$ cat config.mk
export PLATFORM = ihp-sg13g2
export DESIGN_NAME = controlador_interrupcao
export DESIGN_NICKNAME = d
export VERILOG_FILES = /design/src/rtl/controlador_interrupcao.sv
export SDC_FILE = /design/constraint.sdc
export NUM_CORES = 1
export LEC_CHECK = 0
export ABC_AREA = 1
export BUFFER_PORTS_ARGS = -buffer_cell sg13g2_buf_2
export CAP_MARGIN = 30
export CORE_ASPECT_RATIO = 1.1
export CORE_UTILIZATION = 53
export DETAILED_ROUTE_END_ITERATION = 10
export MAX_ROUTING_LAYER = Metal4
export PLACE_DENSITY = 0.82
export SYNTH_ARGS = -nofsm -noshare
export SYNTH_HDL_FRONTEND = slang
export SYNTH_SLANG_ARGS = --single-unit
$ cat constraint.sdc
create_clock -name Clock -period 1.2 [get_ports Clock]
set_clock_uncertainty 0.15 [all_clocks]
set_input_delay 0.36 -clock Clock [delete_from_list [all_inputs] [get_ports Clock]]
set_output_delay 0.36 -clock Clock [all_outputs]
set_load 0.05 [all_outputs]
$ cat src/rtl/controlador_interrupcao.sv
// Interrupt controller: periodic timer plus edge-triggered external sources,
// with mask, fixed priority, cause register and saved return address.
module controlador_interrupcao #(
  parameter int NUM_FONTES  = 2,
  parameter int PC_WIDTH    = 11,
  parameter int TIMER_WIDTH = 16,
  parameter int CAUSA_WIDTH = 32,
  parameter int VETOR       = 0
) (
  input  logic                   Clock,
  input  logic                   Reset,
  input  logic [NUM_FONTES-1:0]  Fontes,
  input  logic                   SetTimer,
  input  logic [TIMER_WIDTH-1:0] TempoQuantum,
  input  logic                   EscreveMascara,
  input  logic [NUM_FONTES:0]    MascaraIn,
  input  logic [PC_WIDTH-1:0]    PCAtual,
  input  logic                   Reconhece,
  input  logic                   Retorno,
  output logic                   Desvio,
  output logic [PC_WIDTH-1:0]    EnderecoDesvio,
  output logic [CAUSA_WIDTH-1:0] Causa,
  output logic [PC_WIDTH-1:0]    PCSalvo,
  output logic                   EmServico,
  output logic [NUM_FONTES:0]    Pendentes
);

  localparam int N  = NUM_FONTES + 1;
  localparam int IW = $clog2(N + 1);

  logic [N-1:0]           mascara;
  logic [NUM_FONTES-1:0]  fontesAnt;
  logic [TIMER_WIDTH-1:0] periodo;
  logic [TIMER_WIDTH-1:0] contador;

  logic [N-1:0]  elegiveis;
  logic [N-1:0]  vencedor;
  logic [N-1:0]  novos;
  logic [IW-1:0] codigo;
  logic          rodando;
  logic          tick;

  assign rodando   = (periodo != '0);
  assign tick      = rodando && !SetTimer &&
                     (contador == TIMER_WIDTH'(1));
  assign novos     = {Fontes & ~fontesAnt, tick};
  assign elegiveis = Pendentes & mascara;
  assign Desvio    = ~EmServico & (|elegiveis);
  assign EnderecoDesvio = PC_WIDTH'(VETOR);

  // Ascending scan: the last hit is the highest index, which wins.
  always_comb begin
    vencedor = '0;
    codigo   = '0;
    for (int i = 0; i < N; i++) begin
      if (elegiveis[i]) begin
        vencedor    = '0;
        vencedor[i] = 1'b1;
        codigo      = IW'(i + 1);
      end
    end
  end

  always_ff @(posedge Clock or negedge Reset) begin
    if (!Reset) begin
      mascara   <= '1;
      fontesAnt <= '0;
      periodo   <= '0;
      contador  <= '0;
      Pendentes <= '0;
      Causa     <= '0;
      PCSalvo   <= '0;
      EmServico <= 1'b0;
    end else begin
      fontesAnt <= Fontes;

      if (SetTimer) begin
        periodo  <= TempoQuantum;
        contador <= TempoQuantum;
      end else if (rodando) begin
        if (contador == TIMER_WIDTH'(1))
          contador <= periodo;
        else
          contador <= contador - TIMER_WIDTH'(1);
      end

      if (EscreveMascara)
        mascara <= MascaraIn;

      // A new event on the bit being dispatched keeps it pending.
      Pendentes <= (Pendentes & ~(Desvio ? vencedor : '0)) | novos;

      if (Desvio) begin
        EmServico <= 1'b1;
        PCSalvo   <= PCAtual;
        Causa     <= CAUSA_WIDTH'(codigo);
      end else begin
        if (Retorno)
          EmServico <= 1'b0;
        if (Reconhece)
          Causa <= '0;
      end
    end
  end

endmodule

==> results.ini, run 1 <==
[status]
outcome=finished, violations left
violations=setup timing

[synthesis]
synth_mux_area_frac=0.0379
avgSynthCellArea_um2=14.6
synth_compound_area_frac=0.0944
synth-seq-cells=54
syn_inst=360
seq_area_frac_synth=0.503
synth-xor-area-share=0.00552
syn_area_um2=5260
synth_simple_gate_area_frac=0.241
synth_comb_area_leader=simple AND/OR/NAND/NOR gates
synth_cell_types=26
yosysWarnings=1

[min_path]
min-delay-start=Fontes[0]
min_path_type=in -> reg
min_path_cells=1

[placed_design]
gp_congestion=0.667
dp.final_hpwl_um=8840
dp_slack_ns=-0.179
numPortBuffers=55
dpl_cell_area_um2=6380
placed_cells=481

[detailed_routing]
num_vias=2660
drtAntennaViolNets=0
wirelength_um=11300
drc_errors=0
avgViaCountPerCell=5.19
wl_metal3_um=4660
wl_metal4_um=486
metal2_length_um=6120
drtIter0Drc=166
wl_per_cell_um=22.0
dr.pass1.iters=4

[die]
io_pins=97
core_area_um2=9650
start_util=0.545
die_x_um=130
rows=27
die_y_um=140
dieArea_um2=18100
well_tap_count=0

[global_route]
grt_util_metal2=0.224
antenna_found_initial=0
metal4_usage=0.00158
grt_max_degree=9
overflow=0
gr-usage-all-layers=0.117
grt_pass1_vias=2738
use_metal3=0.123
grt_busiest_layer=Metal2
grt_pass1_wl_um=17300

[power_and_ir_drop]
power_density_nw_per_um2=781
vdd_drop_max_uv=6910
leakagePower_nw=214

[cells_and_area]
diodes=0
areaGrowthSynthToFinish_pct=32.9
instances_no_fill=513
drive_gt1_frac=0.351
layout.nets=551
final_common_cell=buf_2
fin_util=0.725
fin_area_um2=6990
final_cell_mix=68 x buf_2, 65 x buf_1, 44 x nand2_1, 41 x tielo, 36 x dfrbpq_1

[sta]
finalSetupViolCount=16
period_share=1.13
period_needed_ns=1.35
hold_ws_ns=0.0650
drv_slew=0
clock.fmax_mhz=739
layout_setup_ws_ns=-0.153
hold_viol_final=0
tightest_slew_ns=0.171
relSlewSlack=0.932
rsz0062_at_grt=yes
drv_fanout=0

[worst_setup_path]
path_cells=nor2b_2 -> a21o_1 -> nand2_2 -> nand2_2 -> buf_8
path_buf_inv=1
crit_family=simple AND/OR/NAND/NOR gates
crit_path_end=Desvio
cp.depth=5
required_ns=0.69
r2r_start=contador[7]
arrival_ns=0.84
critPathKind=reg -> out
reg2reg_slack_ns=-0.07
crit_fanout=2
r2r_cells=9
crit_start=Pendentes[2]
regToRegEndpoint=contador[7]
slowest_delay_ns=0.19
crit_path_start_kind=register
crit_path_end_kind=primary output
crit_top_cell=nand2_2
cpMaxStageDelayCell=dfrbpq_2

[clocking]
numCtsBuffers=9
worstSkewPairLatency_ns=0.23
hold_buffers=0
h-tree-depth=3
clk_pin_slew_ns=0.06
cts_tree=built
cts.sinks=54
root_buffer=buf_4
cts_buffer_depth=2

[job]
cap_violations=0

area by class of cell:
type                            instances  area, um2
Multi-Input combinational cell        219       2160
Tie cell                               41        298
Clock inverter                          2       10.9
Clock buffer                            9        131
Timing Repair Buffer                  151       1500
Fill cell                             444       2660
Sequential cell                        54       2680
Inverter                               37        216
sequential cells by signal (all words and copies together) (netlist names):
register	flops
EmServico	1
fontesAnt	2
periodo	16
Pendentes	3
contador	16
Causa	2
PCSalvo	11
mascara	3
synthesized netlist by cell type:
master / count / area share
nand2_1: 60 / 0.083
dfrbpq_1: 54 / 0.50
buf_1: 44 / 0.061
nor2_1: 41 / 0.057
inv_1: 36 / 0.037
o21ai_1: 25 / 0.043
nand3_1: 19 / 0.033
a21oi_1: 18 / 0.031
mux2_1: 11 / 0.038
nor2_2: 9 / 0.019
nor2b_1: 7 / 0.012
a21o_1: 5 / 0.012
a22oi_1: 4 / 0.0082
nand2_2: 4 / 0.0083
nor3_1: 4 / 0.0069
buf_8: 3 / 0.013
nand2b_1: 3 / 0.0052
nand3b_1: 3 / 0.0072
nor3_2: 2 / 0.0062
xnor2_1: 2 / 0.0055
buf_2: 1 / 0.0017
buf_4: 1 / 0.0028
inv_2: 1 / 0.0014
nand4_1: 1 / 0.0021
nor2b_2: 1 / 0.0024
tielo: 1 / 0.0014
power breakdown:
part	internal, mW	total (mW)	switching (mW)
Clock	0.282	0.657	0.375
Combinational	0.678	1.75	1.07
Sequential	2.92	3.06	0.138
worst min-delay path by stage:
stage / slack, ns / endpoint
after global routing: 0.04 / fontesAnt[0]
after CTS: 0.06 / fontesAnt[0]
final: 0.06 / fontesAnt[0]
after global placement: 0.10 / Pendentes[1]
after floorplan: 0.09 / Pendentes[1]
after detailed placement: 0.10 / Pendentes[1]
layer usage:
metal | vias to the layer above | part of all wire
Metal1 | 1420 | -
Metal2 | 1165 | 0.54
Metal3 | 75 | 0.41
Metal4 | 0 | 0.043
Metal5 | - | 0
what timing repair did:
| action | 4_1_cts | 5_1_grt |
|---|---|---|
| setup buffers | 9 | 14 |
| setup endpoints to repair | 16 | 25 |
| resized for setup | 17 | 64 |
| pin swaps | 11 | 33 |
through the flow:
stage	TNS, ns	total power [mW]
final	-0.747	5.46
after global routing	-2.22	5.68
after CTS	-0.296	5.39
after detailed placement	-2.03	4.66
after global placement	-0.0151	4.62
after floorplan	-0.0319	4.16
cells by family (layout without fill, tap and decap cells):
| kind of cell | Yosys count | after routing |
|---|---|---|
| and+or+nand+nor | 154 | 154 |
| buffers and inverters | 86 | 199 |
| DFF | 54 | 54 |
| AOI/OAI and AO/OA | 52 | 52 |
| muxes | 11 | 11 |
| xor gates and xnor gates | 2 | 2 |
| other | 1 | 41 |
No activity file was read; power rests on OpenSTA's default activity.
==> inputs of run 2 (changes only) <==
--- a/config.mk
+++ b/config.mk
@@ -11,7 +11,6 @@
 export CORE_ASPECT_RATIO = 1.1
 export CORE_UTILIZATION = 53
 export DETAILED_ROUTE_END_ITERATION = 10
-export MAX_ROUTING_LAYER = Metal4
 export PLACE_DENSITY = 0.82
 export SYNTH_ARGS = -nofsm -noshare
 export SYNTH_HDL_FRONTEND = slang
==> results.ini, run 2 (synthesis gave the netlist of run 1 again) <==
[worst_setup_path]
cpMaxStageDelayCell=dfrbpq_2
regToRegEndpoint=contador[7]
reg2reg_slack_ns=-0.08  ; about the same
critPathKind=reg -> out
slowest_delay_ns=0.19  ; about the same
crit_family=simple AND/OR/NAND/NOR gates
r2r_start=contador[7]
required_ns=0.69  ; about the same
arrival_ns=0.84  ; about the same
crit_fanout=2  ; unchanged
crit_path_start_kind=register
path_cells=nor2b_2 -> a21o_1 -> nand2_2 -> nand2_2 -> buf_8
path_buf_inv=1  ; unchanged
crit_top_cell=nand2_2
crit_path_end_kind=primary output
r2r_cells=9  ; unchanged

[die]
die_x_um=130  ; unchanged
well_tap_count=0  ; unchanged
start_util=0.545  ; unchanged
die_y_um=140  ; unchanged
rows=27  ; unchanged
core_area_um2=9650  ; unchanged
dieArea_um2=18100  ; unchanged
io_pins=97  ; unchanged

[min_path]
min_path_type=in -> reg
min_path_cells=1  ; unchanged
worst_hold_path.endpoint=fontesAnt[0]
min-delay-start=Fontes[0]

[detailed_routing]
wirelength_um=11300  ; +0.35%
drtIter0Drc=151  ; -9.0%
drc_errors=0  ; unchanged
dr.pass1.iters=4  ; unchanged
drtAntennaViolNets=0  ; unchanged
num_vias=2630  ; -1.1%
avgViaCountPerCell=5.16  ; -0.55%
wl_per_cell_um=22.2  ; +0.95%

[sta]
tightest_slew_ns=0.166  ; -0.00508 ns
finalSetupViolCount=15  ; -1
drv_slew=0  ; unchanged
relSlewSlack=0.934  ; +0.00203
fin_setup_tns_ns=-0.741  ; +0.00606 ns
layout_setup_ws_ns=-0.151  ; +0.00185 ns
rsz0062_at_grt=yes
hold_ws_ns=0.0665  ; +0.00156 ns
period_needed_ns=1.35  ; -0.00185 ns
drv_fanout=0  ; unchanged
clock.fmax_mhz=740  ; +0.14%
period_share=1.13  ; -0.00154
hold_viol_final=0  ; unchanged

[clocking]
hold_buffers=0  ; unchanged
worstSkewPairLatency_ns=0.23  ; about the same
cts_tree=built
root_buffer=buf_4
h-tree-depth=3  ; unchanged
clk_pin_slew_ns=0.06  ; about the same
numCtsBuffers=9  ; unchanged
cts.sinks=54  ; unchanged
cts_buffer_depth=2  ; unchanged

[global_route]
gr-usage-all-layers=0.0836  ; -0.0334
grt_pass1_wl_um=17300  ; about the same
overflow=0  ; unchanged
grt_pass1_vias=2708  ; -1.1%
grt_max_degree=9  ; unchanged
antenna_found_initial=0  ; unchanged

[status]
outcome=finished, violations left
violations=setup timing

[placed_design]
dp_slack_ns=-0.179  ; unchanged
gp_congestion=0.537  ; -20%
dp.final_hpwl_um=8840  ; unchanged
placed_cells=481  ; unchanged
numPortBuffers=55  ; unchanged

[cells_and_area]
instances_no_fill=510  ; -0.58%
layout.nets=548  ; -0.54%
drive_gt1_frac=0.359  ; +0.00795
areaGrowthSynthToFinish_pct=32.5
diodes=0  ; unchanged
final_common_cell=buf_2
top_regs=contador (16), periodo (16), PCSalvo (11)
final_cell_mix=68 x buf_2, 62 x buf_1, 44 x nand2_1, 41 x tielo, 34 x dfrbpq_1

[job]
cap_violations=0  ; unchanged

[power_and_ir_drop]
vdd_drop_max_uv=6920  ; about the same
power_density_nw_per_um2=783  ; +0.22%
leakagePower_nw=214  ; about the same
p_total_mw=5.46  ; about the same

==> run 2: timing repair <==
action                                  4_1_cts  5_1_grt
endpoints found under the setup margin       16       25
resized for setup                            17       69
pin swaps                                    11       31
setup buffers                                 9       11
==> run 2: power breakdown <==
| group | switching [mW] | internal, mW |
|---|---|---|
| combinational | 1.07 | 0.677 |
| clock | 0.373 | 0.282 |
| sequential | 0.138 | 2.92 |
| total | 1.58 | 3.88 |
==> run 2: metrics by stage <==
stage | cell area, um2 | util
after global placement | 6370 | 0.660
after CTS | 6670 | 0.691
after global routing | 6980 | 0.723
final | 6980 | 0.723
after detailed placement | 6380 | 0.661
after floorplan | 5580 | -
==> run 2: worst max path at each step <==
| stage | start | slack [ns] | cells past startpoint | endpoint |
|---|---|---|---|---|
| floorplan | Pendentes[2] | -0.03 | 5 | Desvio |
| global placement | SetTimer | -0.01 | 8 | contador[7] |
| detailed placement | SetTimer | -0.18 | 9 | contador[4] |
| CTS | Pendentes[2] | -0.17 | 5 | Desvio |
| global route | Pendentes[2] | -0.23 | 5 | Desvio |
| finish | Pendentes[2] | -0.15 | 5 | Desvio |
==> run 2: final cells by class <==
class                   instances  area, um2
flip-flops and latches         54       2680
fillers                       450       2670
multi-input cells             219       2160
repair buffers                148       1480
tie cells                      41        298
inverters                      37        218
clock buffers                   9        131
clock inverters                 2       10.9
==> run 2: metal layers <==
| layer | share of wire | wire, um | vias up | track usage |
|---|---|---|---|---|
| Metal5 | 0 | 0 | - | 0 |
| Metal4 | 0.047 | 528 | 0 | 0.00158 |
| Metal3 | 0.41 | 4610 | 82 | 0.123 |
| Metal2 | 0.55 | 6180 | 1140 | 0.223 |
| Metal1 | - | - | 1408 | - |
